--- config.mk ---
export PLATFORM = asap7
export DESIGN_NAME = lsu
export DESIGN_NICKNAME = d
export VERILOG_FILES = /design/src/rtl/lsu.sv
export SDC_FILE = /design/constraint.sdc
export NUM_CORES = 1
export LEC_CHECK = 0
export ABC_AREA = 1
export BUFFER_PORTS_ARGS = -buffer_cell BUFx4_ASAP7_75t_R
export CELL_PAD_IN_SITES_DETAIL_PLACEMENT = 1
export CELL_PAD_IN_SITES_GLOBAL_PLACEMENT = 1
export CORE_MARGIN = 3
export CORE_UTILIZATION = 37
export CORNER = TC
export CTS_CLUSTER_SIZE = 40
export DETAILED_ROUTE_END_ITERATION = 10
export PLACE_DENSITY_LB_ADDON = 0.1
export SLEW_MARGIN = 15
export SYNTH_ARGS = -nofsm -noshare
export SYNTH_HDL_FRONTEND = slang
export SYNTH_SLANG_ARGS = --single-unit
--- constraint.sdc ---
# times in ps, capacitances in fF
create_clock -name clk -period 308 [get_ports clk]
set_clock_uncertainty 10 [all_clocks]
set_input_delay 30.8 -clock clk [delete_from_list [all_inputs] [get_ports clk]]
set_output_delay 30.8 -clock clk [all_outputs]
set_load 5 [all_outputs]
--- src/rtl/lsu.sv ---
`default_nettype none
// ============================================================================
// Module   : lsu
// Purpose  : Memory-stage load/store unit. Runs one req/gnt/rvalid bus
//            transaction per access and returns extended load data.
// Revision : 1.0 - initial release
// ============================================================================
module lsu #(
    parameter int XLEN = 32
) (
    input  logic            clk,
    input  logic            rst,
    input  logic            lsu_valid_i,
    input  logic            is_store_i,
    input  logic [2:0]      funct3_i,
    input  logic [XLEN-1:0] addr_i,
    input  logic [XLEN-1:0] wdata_i,
    input  logic            flush_i,
    output logic            stall_o,
    output logic            done_o,
    output logic [XLEN-1:0] mem_rdata_o,
    output logic            misalign_o,
    output logic            fault_o,
    output logic            dbus_req_o,
    output logic            dbus_we_o,
    output logic [XLEN-1:0] dbus_addr_o,
    output logic [3:0]      dbus_be_o,
    output logic [XLEN-1:0] dbus_wdata_o,
    input  logic            dbus_gnt_i,
    input  logic            dbus_rvalid_i,
    input  logic            dbus_err_i,
    input  logic [XLEN-1:0] dbus_rdata_i
);

    typedef enum logic [2:0] {
        IDLE  = 3'd0,
        REQ   = 3'd1,
        WAIT  = 3'd2,
        DRAIN = 3'd3,
        RESP  = 3'd4
    } state_t;

    state_t          r_state;
    state_t          w_next;
    logic [1:0]      r_off;
    logic [2:0]      r_funct3;
    logic            r_fault;

    logic            w_size_h;
    logic            w_size_w;
    logic            w_misalign;
    logic            w_accept;
    logic            w_capture;
    logic [3:0]      w_be;
    logic [XLEN-1:0] w_wdata;
    logic [XLEN-1:0] w_lane;
    logic [XLEN-1:0] w_load;

    assign w_size_h   = (funct3_i[1:0] == 2'b01);
    assign w_size_w   = funct3_i[1];
    assign w_misalign = lsu_valid_i & ((w_size_h & addr_i[0]) | (w_size_w & (|addr_i[1:0])));
    assign w_accept   = (r_state == IDLE) & lsu_valid_i & ~w_misalign & ~flush_i;
    assign w_capture  = (r_state == WAIT) & dbus_rvalid_i & ~flush_i;

    assign misalign_o = w_misalign & (r_state == IDLE);
    assign stall_o    = w_accept | (r_state == REQ) | (r_state == WAIT) | (r_state == DRAIN);
    assign dbus_req_o = (r_state == REQ);
    assign done_o     = (r_state == RESP);
    assign fault_o    = (r_state == RESP) & r_fault;

    // Lane placement for the outgoing access
    always_comb begin
        w_be    = 4'b1111;
        w_wdata = wdata_i;
        case (funct3_i[1:0])
            2'b00: begin
                w_be    = 4'b0001 << addr_i[1:0];
                w_wdata = {4{wdata_i[7:0]}};
            end
            2'b01: begin
                w_be    = 4'b0011 << addr_i[1:0];
                w_wdata = {2{wdata_i[15:0]}};
            end
            default: begin
                w_be    = 4'b1111;
                w_wdata = wdata_i;
            end
        endcase
    end

    assign w_lane = dbus_rdata_i >> {r_off, 3'b000};

    always_comb begin
        w_load = w_lane;
        case (r_funct3)
            3'b000:  w_load = {{24{w_lane[7]}}, w_lane[7:0]};
            3'b001:  w_load = {{16{w_lane[15]}}, w_lane[15:0]};
            3'b100:  w_load = {24'd0, w_lane[7:0]};
            3'b101:  w_load = {16'd0, w_lane[15:0]};
            default: w_load = w_lane;
        endcase
    end

    always_comb begin
        w_next = r_state;
        case (r_state)
            IDLE:  if (w_accept) w_next = REQ;
            REQ: begin
                if (dbus_gnt_i)   w_next = flush_i ? DRAIN : WAIT;
                else if (flush_i) w_next = IDLE;
            end
            WAIT: begin
                if (dbus_rvalid_i) w_next = flush_i ? IDLE : RESP;
                else if (flush_i)  w_next = DRAIN;
            end
            DRAIN: if (dbus_rvalid_i) w_next = IDLE;
            RESP:  w_next = IDLE;
            default: w_next = IDLE;
        endcase
    end

    always_ff @(posedge clk or posedge rst) begin
        if (rst) r_state <= IDLE;
        else     r_state <= w_next;
    end

    always_ff @(posedge clk or posedge rst) begin
        if (rst) begin
            dbus_we_o    <= 1'b0;
            dbus_addr_o  <= '0;
            dbus_be_o    <= 4'd0;
            dbus_wdata_o <= '0;
            mem_rdata_o  <= '0;
            r_off        <= 2'd0;
            r_funct3     <= 3'd0;
            r_fault      <= 1'b0;
        end else begin
            if (w_accept) begin
                dbus_we_o    <= is_store_i;
                dbus_addr_o  <= {addr_i[XLEN-1:2], 2'b00};
                dbus_be_o    <= w_be;
                dbus_wdata_o <= w_wdata;
                r_off        <= addr_i[1:0];
                r_funct3     <= funct3_i;
            end
            if (w_capture) begin
                r_fault <= dbus_err_i;
                // Stores keep the previous load result visible to write-back
                if (!dbus_we_o)
                    mem_rdata_o <= dbus_err_i ? '0 : w_load;
            end
        end
    end

endmodule
`default_nettype wire

--- asap7_excerpts/config.mk ---
# From asap7/config.mk (excerpt)
# A value set with ?= is a default, which the design's own settings replace.
export DONT_USE_CELLS          = *x1p*_ASAP7* *xp*_ASAP7*
export DONT_USE_CELLS          += SDF* ICG*
export IO_PLACER_H             ?= M4
export IO_PLACER_V             ?= M5
export MIN_ROUTING_LAYER       ?= M2
export MIN_CLK_ROUTING_LAYER   ?= M4
export MAX_ROUTING_LAYER       ?= M7
--- asap7_excerpts/tech.lef ---
# From asap7/lef/asap7_tech_1x_201209.lef (excerpt)
LAYER M1
  TYPE ROUTING ;
  DIRECTION VERTICAL ;
  PITCH 0.036 ;
  WIDTH 0.018 ;
END M1
LAYER M2
  TYPE ROUTING ;
  DIRECTION HORIZONTAL ;
  WIDTH 0.018 ;
  PITCH 0.045 0.036 ;
END M2
LAYER M3
  TYPE ROUTING ;
  DIRECTION VERTICAL ;
  PITCH 0.036 ;
  WIDTH 0.018 ;
END M3
LAYER M4
  TYPE ROUTING ;
  DIRECTION HORIZONTAL ;
  PITCH 0.048 ;
  WIDTH 0.024 ;
END M4
LAYER M5
  TYPE ROUTING ;
  DIRECTION VERTICAL ;
  PITCH 0.048 ;
  WIDTH 0.024 ;
END M5
LAYER M6
  TYPE ROUTING ;
  DIRECTION HORIZONTAL ;
  PITCH 0.064 ;
  WIDTH 0.032 ;
END M6
LAYER M7
  TYPE ROUTING ;
  DIRECTION VERTICAL ;
  PITCH 0.064 ;
  WIDTH 0.032 ;
  TYPE ROUTING ;
  DIRECTION VERTICAL ;
END M7
# From asap7/lef/asap7sc7p5t_28_R_1x_220121a.lef (excerpt)
SITE asap7sc7p5t
  CLASS CORE ;
  SIZE 0.054 BY 0.270 ;
END asap7sc7p5t
--- asap7_excerpts/setRC.tcl ---
# From asap7/setRC.tcl (excerpt)
# kohm/um and fF/um, for estimates until the routed wires are extracted.
set_layer_rc -layer M2 -resistance 4.62311E-02 -capacitance 1.84542E-01
set_layer_rc -layer M3 -resistance 3.63251E-02 -capacitance 1.53955E-01
set_layer_rc -layer M4 -resistance 2.03083E-02 -capacitance 1.89434E-01
set_layer_rc -layer M5 -resistance 1.93005E-02 -capacitance 1.71593E-01
set_layer_rc -layer M6 -resistance 1.18619E-02 -capacitance 1.76146E-01
set_layer_rc -layer M7 -resistance 1.25311E-02 -capacitance 1.47030E-01
set_wire_rc -signal -resistance 3.23151E-02 -capacitance 1.73323E-01
set_wire_rc -clock -resistance 5.13971E-02 -capacitance 1.44549E-01
--- asap7_excerpts/cells.lib ---
/* Excerpt of the cell library that the flow read, with its values unchanged. Cells: for some kinds
   of gate, the type with the most instances after synthesis (run 1). Some cells of the worst setup
   path after synthesis (run 1) are included. Delay tables are given for some arcs of that path, cut
   to the rows and columns near its slews and loads. The other tables are samples, cut to their
   first index points. Units and nominal conditions, the same in each file, are given once. Other
   cells, attributes and tables are omitted. */
/* asap7/lib/NLDM/asap7sc7p5t_INVBUF_RVT_TT_nldm_220122.lib.gz */
library (asap7sc7p5t_INVBUF_RVT_TT_nldm_211120) {
  delay_model : table_lookup;
  capacitive_load_unit (1,ff);
  leakage_power_unit : "1pW";
  time_unit : "1ps";
  voltage_unit : "1V";
  nom_temperature : 25;
  nom_voltage : 0.7;
  operating_conditions (PVT_0P7V_25C) {
    process : 1;
    temperature : 25;
    voltage : 0.7;
  }
  lu_table_template (delay_template_7x7_x1) {
    variable_1 : input_net_transition;
    variable_2 : total_output_net_capacitance;
  }
  cell (BUFx12f_ASAP7_75t_R) {
    area : 0.26244;
    pin (Y) {
      direction : output;
      function : "A";
      max_capacitance : 368.64;
      timing () {
        related_pin : "A";
        timing_sense : positive_unate;
        timing_type : combinational;
        cell_fall (delay_template_7x7_x1) {
          index_1 ("10, 20, 40");
          index_2 ("11.52, 23.04");
          values ( \
            "20.4883, 24.4453", \
            "23.9807, 27.9103", \
            "30.0249, 34.0631" \
          );
        }
      }
    }
    pin (A) {
      direction : input;
      capacitance : 2.34288;
      rise_capacitance : 2.34288;
      fall_capacitance : 2.34141;
    }
  }
  cell (BUFx3_ASAP7_75t_R) {
    area : 0.08748;
    pin (Y) {
      direction : output;
      function : "A";
      max_capacitance : 92.16;
      timing () {
        related_pin : "A";
        timing_sense : positive_unate;
        timing_type : combinational;
        cell_fall (delay_template_7x7_x1) {
          index_1 ("5, 10, 20");
          index_2 ("2.88, 5.76, 11.52");
          values ( \
            "18.8667, 22.6254, 29.2754", \
            "20.5664, 24.3236, 30.9962", \
            "24.2364, 27.9728, 34.4761" \
          );
        }
      }
    }
    pin (A) {
      direction : input;
      capacitance : 0.62959;
      rise_capacitance : 0.62959;
      fall_capacitance : 0.629566;
    }
  }
  cell (INVx1_ASAP7_75t_R) {
    area : 0.04374;
    leakage_power () {
      value : 51.1588;
    }
    pin (Y) {
      direction : output;
      function : "!A";
      max_capacitance : 46.08;
    }
    pin (A) {
      direction : input;
      capacitance : 0.619928;
      rise_capacitance : 0.619928;
      fall_capacitance : 0.619647;
    }
  }
}
/* asap7/lib/NLDM/asap7sc7p5t_SEQ_RVT_TT_nldm_220123.lib */
library (asap7sc7p5t_SEQ_RVT_TT_nldm_220123) {
  lu_table_template (delay_template_7x7) {
    variable_1 : input_net_transition;
    variable_2 : total_output_net_capacitance;
  }
  power_lut_template (passive_power_template_7x1) {
    variable_1 : input_transition_time;
  }
  cell (DFFASRHQNx1_ASAP7_75t_R) {
    area : 0.37908;
    leakage_power () {
      value : 288.555;
    }
    pin (QN) {
      direction : output;
      function : "IQN";
      max_capacitance : 46.08;
      timing () {
        related_pin : "CLK";
        timing_sense : non_unate;
        timing_type : rising_edge;
        cell_rise (delay_template_7x7) {
          index_1 ("5, 10");
          index_2 ("2.88, 5.76");
          values ( \
            "65.0016, 79.1087", \
            "66.7304, 80.8384" \
          );
        }
      }
    }
    pin (CLK) {
      direction : input;
      capacitance : 0.462899;
      rise_capacitance : 0.462899;
      fall_capacitance : 0.461096;
      internal_power () {
        when : "(!D * !RESETN * !SETN * !QN)";
        rise_power (passive_power_template_7x1) {
          index_1 ("5, 10, 20");
          values ( \
            "0.267014, 0.264108, 0.259228" \
          );
        }
      }
    }
    pin (D) {
      direction : input;
      capacitance : 0.561679;
      rise_capacitance : 0.561679;
      fall_capacitance : 0.558755;
    }
    pin (RESETN) {
      direction : input;
      capacitance : 0.73979;
      rise_capacitance : 0.73979;
      fall_capacitance : 0.737324;
    }
    pin (SETN) {
      direction : input;
      capacitance : 1.07945;
      rise_capacitance : 1.07724;
      fall_capacitance : 1.07945;
    }
    ff (IQN,IQNN) {
      clear : "!SETN";
      clocked_on : "CLK";
      next_state : "!D";
      preset : "!RESETN";
    }
  }
}
/* asap7/lib/NLDM/asap7sc7p5t_SIMPLE_RVT_TT_nldm_211120.lib.gz */
library (asap7sc7p5t_SIMPLE_RVT_TT_nldm_211120) {
  lu_table_template (delay_template_7x7_x1) {
    variable_1 : input_net_transition;
    variable_2 : total_output_net_capacitance;
  }
  cell (NAND2x1_ASAP7_75t_R) {
    area : 0.08748;
    leakage_power () {
      value : 91.2355;
    }
    pin (Y) {
      direction : output;
      function : "(!A) + (!B)";
      max_capacitance : 46.08;
      timing () {
        related_pin : "B";
        timing_sense : negative_unate;
        timing_type : combinational;
        cell_rise (delay_template_7x7_x1) {
          index_1 ("20, 40, 80");
          index_2 ("2.88, 5.76");
          values ( \
            "22.6515, 34.1504", \
            "29.8862, 41.8162", \
            "40.686, 55.8825" \
          );
        }
      }
    }
    pin (A) {
      direction : input;
      capacitance : 0.990183;
      rise_capacitance : 0.990183;
      fall_capacitance : 0.953971;
    }
    pin (B) {
      direction : input;
      capacitance : 0.990331;
      rise_capacitance : 0.988843;
      fall_capacitance : 0.990331;
    }
  }
  cell (OR2x2_ASAP7_75t_R) {
    area : 0.08748;
    pin (Y) {
      direction : output;
      function : "(A) + (B)";
      max_capacitance : 92.16;
      timing () {
        related_pin : "B";
        timing_sense : positive_unate;
        timing_type : combinational;
        cell_fall (delay_template_7x7_x1) {
          index_1 ("10, 20, 40");
          index_2 ("1.44, 2.88");
          values ( \
            "24.0987, 27.5225", \
            "27.3217, 30.7461", \
            "33.2661, 36.7419" \
          );
        }
      }
    }
    pin (A) {
      direction : input;
      capacitance : 0.506717;
      rise_capacitance : 0.495458;
      fall_capacitance : 0.506717;
    }
    pin (B) {
      direction : input;
      capacitance : 0.520764;
      rise_capacitance : 0.520764;
      fall_capacitance : 0.519559;
    }
  }
}
# Cells and area after synthesis (run 1), for the excerpt's cell types
# synth_cell_usage
lib_cell,count,total_area_um2
NAND2x1,137,11.985
INVx1,125,5.468
DFFASRHQNx1,108,40.941
BUFx3,5,0.437
BUFx12f,4,1.050
OR2x2,1,0.087
other types (26),318,33.738
all cells,698,93.706

# Cell delays on the worst setup path before layout (run 1)
# Ideal clock, no wire load.
# synth_path_start
path_kind,reg-to-output
launch_clk_at_ps,0.0
# synth_arcs
lib_cell,arc,edges,input_transition_ps,fanout,output_load_fF,arc_delay_ps
DFFASRHQNx1,CLK->QN,rise->rise,0.0,6,5.11,74.2
NAND2x1,B->Y,rise->fall,57.8,4,3.18,27.4
OR3x1,C->Y,fall->fall,33.3,1,0.52,32.6
OR2x2,B->Y,fall->fall,10.9,1,0.63,22.5
BUFx3,A->Y,fall->fall,8.5,10,7.53,25.9
BUFx12f,A->Y,fall->fall,21.3,10,12.65,24.8
BUFx4f,A->Y,fall->fall,13.1,10,10.29,27.5
NAND2x1,B->Y,fall->rise,21.8,1,5.00,31.8
# synth_capture
arrival_time_ps,266.6
required_time_ps,267.2
slack_ps,0.6

==> results of run 1 <==
## sequential cells by signal (all words and copies together) (netlist names)
name and flops:
mem_rdata_o 32, r_fault 1, r_funct3 3, dbus_be_o 4
r_off 2, dbus_we_o 1, dbus_wdata_o 32, r_state 3
dbus_addr_o 30
## final timing paths
path,endpoint,cells past startpoint
max,stall_o,6
min,mem_rdata_o[17],5
max reg2reg,dbus_addr_o[11],7
min reg2reg,mem_rdata_o[7],1
max in group asynchronous,dbus_wdata_o[25],5
min in group asynchronous,dbus_addr_o[12],4
## cell type report
type | count | area, um2
Clock buffer | 10 | 1.09
Clock inverter | 6 | 0.875
Fill cell | 1862 | 114
Inverter | 130 | 5.88
Multi-Input combinational cell | 417 | 42.7
Sequential cell | 108 | 40.9
Tap cell | 116 | 3.38
Tie cell | 110 | 4.81
Timing Repair Buffer | 381 | 35.3
## layout by cell type (no fill, tap or decap), types with 3 or more instances in the layout
cell	instances
OR3x1	3
AO21x1	18
AND2x2	19
AO22x1	7
NOR2x1	31
AOI21x1	34
OAI21x1	61
INVx3	3
TIEHIx1	108
BUFx4	217
INVx6	3
NOR2x2	4
AO21x2	7
INVx2	4
OA21x2	53
OAI22x1	8
NAND2x2	15
AND3x1	8
NAND2x1	135
DFFASRHQNx1	108
INVx1	123
BUFx2	141
BUFx3	20
OA211x2	9
BUFx6f	6
## metrics by stage
step | utilization [%] | std cells
2_1_floorplan | - | 806
3_3_place_gp | 48.9 | 1116
3_5_place_dp | 48.9 | 1116
4_1_cts | 54.1 | 1276
5_1_grt | 54.3 | 1278
6_report | 54.3 | 1278
## what timing repair did
item,in CTS,in global routing
hold buffers,140,1
hold endpoints to repair,128,1
resized for setup,8,8
pin swaps,3,2
gates cloned,1,1
endpoints found under the setup margin,3,22
setup buffers,4,0
## layer usage
layer | vias to the layer above | wire, um | track usage [%] | part of all wire [%]
M7 | - | 0 | 0 | 0
M5 | 2 | 260 | 3.98 | 9.0
M2 | 4166 | 956 | 13.3 | 33
M6 | 0 | 0 | 0 | 0
M4 | 148 | 342 | 4.15 | 12
M1 | 2968 | - | - | -
M3 | 344 | 1340 | 14.0 | 46
## critical path, delay by kind of cell (launching register included)
kind          cells  cell delay [ps]
buf+inv           2               37
flops             1               76
simple gates      4               84
## power by group
group / total (mW) / internal (mW) / switching [mW]
clock network: 0.235 / 0.0779 / 0.157
logic: 1.64 / 0.726 / 0.917
registers: 0.781 / 0.671 / 0.110
total: 2.66 / 1.47 / 1.19
## cell families after synthesis
kind of cell | count (synthesis) | share of synthesized area, %
other | 2 | 0.0934
flip-flops | 108 | 43.7
AO/OA/AOI/OAI | 197 | 23.4
AND/OR/NAND/NOR | 220 | 21.9
buffers and inverters | 171 | 10.9
==> impl_metrics.toml, run 1 <==
[routing]
dr.pass1.iters = 4
drc = 0
routed_via_density = 5.97
drt_iter0_drc = 118
drt-total-wl_um = 2900
wl_per_cell_um = 2.27
num_vias = 7628
ant_nets = 0

[worst_setup_path]
cp-startpoint = "r_state[2]"
arrival_ps = 269
crit_type = "flip-flop to output pin"
slowest_stage = "DFFASRHQNx1"
slowest_delay_ps = 76
r2r_slack_ps = 10
reg2reg_from = "r_state[2]"
critPathCaptureType = "output pin"
crit_path_cell_trace = "NAND2x1, OR3x1, OR2x6, BUFx12f, NAND2x2, BUFx6f"
start_kind = "flip-flop"
cp_max_fo = 3
critPathRequiredTime_ps = 267

[timing]
setup_viol = 1
whs_ps = 1.73
setup_ws_ps = -1.62
max_freq_mhz = 3230
final-max-slew-violation-count = 0
period_share_pct = 101
hold_viol = 0
relSlewSlack_pct = 60.7
fin_crit_ps = 310
worstMarginPinSlew_ps = 126
rsz0062_at_grt = "yes"
fin_setup_tns_ps = -1.62

[yosys]
yosysSeqAreaShare_pct = 43.7
synth_seq_cells = 108
synth_top_area_share_pct = 43.7
synth_area_per_cell_um2 = 0.134
yosys_warnings = 1
synth_area_leaders = "DFFASRHQNx1, NAND2x1, OAI21x1"
synth_common_cells = "NAND2x1, INVx1, DFFASRHQNx1, OAI21x1, OA21x2"
ys_types = 32
yosysTopAreaCell = "DFFASRHQNx1"
synth-main-ff-cell = "DFFASRHQNx1"
async_reset_ff_share_pct = 100
synthCells = 698
synthMostInstantiatedCell = "NAND2x1"
netlist_area_um2 = 93.7

[min_path]
worstHoldStart = "dbus_rdata_i[25]"
hold_path_class = "input pin to flip-flop"

[power]
power_density_nw_per_um2 = 19700
p_total_mw = 2.66
ir_worst_vdd_mv = 8.15
power_leakage_nw = 104

[run_status]
violations = "negative setup slack"
outcome = "finished with violations"

[final_layout]
nets = 1264
diodes = 0
design_area_um2 = 135
area_growth_syn_to_layout_pct = 44.1
layout-drive-gt1-share_pct = 44.1

[global_route]
grt_first_pass_wirelength_um = 4340
grt_pass1_vias = 7603
grt_max_degree = 39
overflow = 0
track_usage_pct = 7.19

[placed_design]
place_ws_ps = 6.05
port_buffers = 210
dp_hpwl_um = 2230
gp_congestion = 0.526
postPlaceCellArea_um2 = 122

[die]
die_area_um2 = 480
rows = 58
die_w_um = 21.9
start_util_pct = 37.7
die-height_um = 21.9
core_area_um2 = 249
io_pins = 213

[clock_tree]
htreeDepth = 3
clk_pin_slew_ps = 34
tritoncts = "done"
cts_buffers = 9
clockBufferDepth = 2
clk_latency_ps = 69
cts_root_buffer = "BUFx4"
clkSinkCount = 108

[job]
maxCapViolCount = 0
Power figures use the tool's default switching activity.
==> run 2: changes to the inputs <==
--- a/config.mk
+++ b/config.mk
@@ -6,14 +6,14 @@
 export NUM_CORES = 1
 export LEC_CHECK = 0
 export ABC_AREA = 1
-export BUFFER_PORTS_ARGS = -buffer_cell BUFx4_ASAP7_75t_R
 export CELL_PAD_IN_SITES_DETAIL_PLACEMENT = 1
 export CELL_PAD_IN_SITES_GLOBAL_PLACEMENT = 1
 export CORE_MARGIN = 3
-export CORE_UTILIZATION = 37
+export CORE_UTILIZATION = 44
 export CORNER = TC
 export CTS_CLUSTER_SIZE = 40
 export DETAILED_ROUTE_END_ITERATION = 10
+export DONT_BUFFER_PORTS = 1
 export PLACE_DENSITY_LB_ADDON = 0.1
 export SLEW_MARGIN = 15
 export SYNTH_ARGS = -nofsm -noshare
==> impl_metrics.toml, run 2 (synthesized netlist as in run 1, its figures left out) <==
[run_status]
outcome = "finished, final reports clean"

[clock_tree]
clk_pin_slew_ps = 30
htreeDepth = 3
cts_root_buffer = "BUFx4"
cts_buffers = 9
clockBufferDepth = 2
clk_latency_ps = 69
clkSinkCount = 108
tritoncts = "done"

[global_route]
grt_first_pass_wirelength_um = 4170
track_usage_pct = 7.85
overflow = 0
grt_pass1_vias = 7107
grt_max_degree = 53

[timing]
relSlewSlack_pct = 54.2
period_share_pct = 99.1
setup_viol = 0
fin_setup_tns_ps = 0
rsz0062_at_grt = "yes"
max_freq_mhz = 3280
hold_viol = 0
final-max-slew-violation-count = 0
fin_crit_ps = 305
worstMarginPinSlew_ps = 147

[min_path]
hold_path_class = "input pin to flip-flop"

[worst_setup_path]
slowest_stage = "DFFASRHQNx1"
cp_max_fo = 3
cpLargestDelayFamily = "simple AND/OR/NAND/NOR gates"
endpoint = "stall_o"
reg2reg_depth = 7
critPathRequiredTime_ps = 267
r2r_slack_ps = 4
arrival_ps = 264
cp_num_buf_inv = 3
cp.depth = 6
reg2reg_to = "mem_rdata_o[3]"
crit_type = "flip-flop to output pin"
crit_path_cell_trace = "INVx2, OR3x1, OR2x2, BUFx12f, NAND2x2, BUFx6f"
reg2reg_from = "r_off[1]"
cp-startpoint = "r_state[0]"
critPathCaptureType = "output pin"
slowest_delay_ps = 68
start_kind = "flip-flop"

[routing]
wl_per_cell_um = 2.59
dr.pass1.iters = 4
drt-total-wl_um = 3200
ant_nets = 0
dr_wl_m3_um = 1600
num_vias = 7893
routed_via_density = 6.39
drc = 0
wl_m2_um = 947
drt_iter0_drc = 157
wl_m4_um = 430

[die]
core_area_um2 = 208
die_w_um = 20.6
rows = 53
start_util_pct = 45.1
die_area_um2 = 424
die-height_um = 20.6
io_pins = 213

[final_layout]
postLayoutCoreUtil_pct = 60.7
stdcell_count = 1236
top_regs = "dbus_wdata_o: 32 flops, mem_rdata_o: 32 flops, dbus_addr_o: 30 flops"
mostFrequentLayoutCells = "BUFx2, NAND2x1, INVx1"
area_growth_syn_to_layout_pct = 34.6
layout-drive-gt1-share_pct = 42.7
nets = 1232
design_area_um2 = 126
diodes = 0
final_common_cell = "BUFx2"

[power]
internal-power_mw = 1.33
pwr-share-comb_pct = 59.7
power_leakage_nw = 89.0
power_density_nw_per_um2 = 20100
swShare_pct = 47.5
p_total_mw = 2.53
sequentialPowerShare_pct = 31.4
ir_worst_vdd_mv = 5.25
switching_power_mw = 1.20
p_clk_share_pct = 8.9

[placed_design]
dp_hpwl_um = 2100
port_buffers = 0
gp_congestion = 0.553
dp.cells = 897
postPlaceCellArea_um2 = 100

[job]
maxCapViolCount = 0
run 2: power groups by stage:
stage / logic, mW / registers, mW / clock network, mW
2_1_floorplan: 1.14 / 0.784 / 0
3_3_place_gp: 1.24 / 0.800 / 0
3_5_place_dp: 1.25 / 0.803 / 0
4_1_cts: 1.42 / 0.787 / 0.226
5_1_grt: 1.58 / 0.805 / 0.239
6_report: 1.51 / 0.796 / 0.225
run 2: per-layer routing:
layer	vias up	part of all wire, %	track usage (%)
M1	2904	-	-
M2	4305	30	13.4
M3	530	50	15.6
M4	154	13	5.71
M5	0	6.9	3.85
M6	0	0	0
M7	-	0	0
run 2: layout make-up:
cell class              count  area (um2)
fillers                  1657        81.7
multi-input cells         417        42.8
flip-flops and latches    108        40.9
repair buffers            349        26.8
inverters                 130        5.88
tie cells                 110        4.81
well taps                 106        3.09
clock buffers              12        1.24
clock inverters             4       0.598
run 2: worst min-delay path by stage:
stage,cells past startpoint,to,slack (ps),start
after floorplan,2,dbus_wdata_o[6],27,wdata_i[6]
after global placement,1,dbus_addr_o[4],22,rst
after detailed placement,1,dbus_addr_o[4],23,rst
after CTS,2,r_off[0],-31,addr_i[0]
after global routing,4,dbus_addr_o[2],0.3,addr_i[2]
final,5,r_state[0],3,flush_i
run 2: stage by stage:
step | setup WS (ps) | hold WS, ps
CTS | -3.71 | -31.5
global placement | 22.8 | 21.6
global route | -7.17 | 0.331
finish | 2.85 | 2.70
floorplan | 0.615 | 27.1
detailed placement | 14.8 | 22.7
run 2: tightest hold or removal path: stages:
cell	delay (ps)
BUFx2	19
AOI21x1	11
NOR2x1	15
AOI21x1	14
NOR2x1	8
run 2: timing repair:
item	in CTS	in global routing
resized for setup	2	12
hold buffers	184	130
endpoints found under the hold margin	184	76
setup endpoints to repair	1	22
setup buffers	5	4
pin swaps	0	3
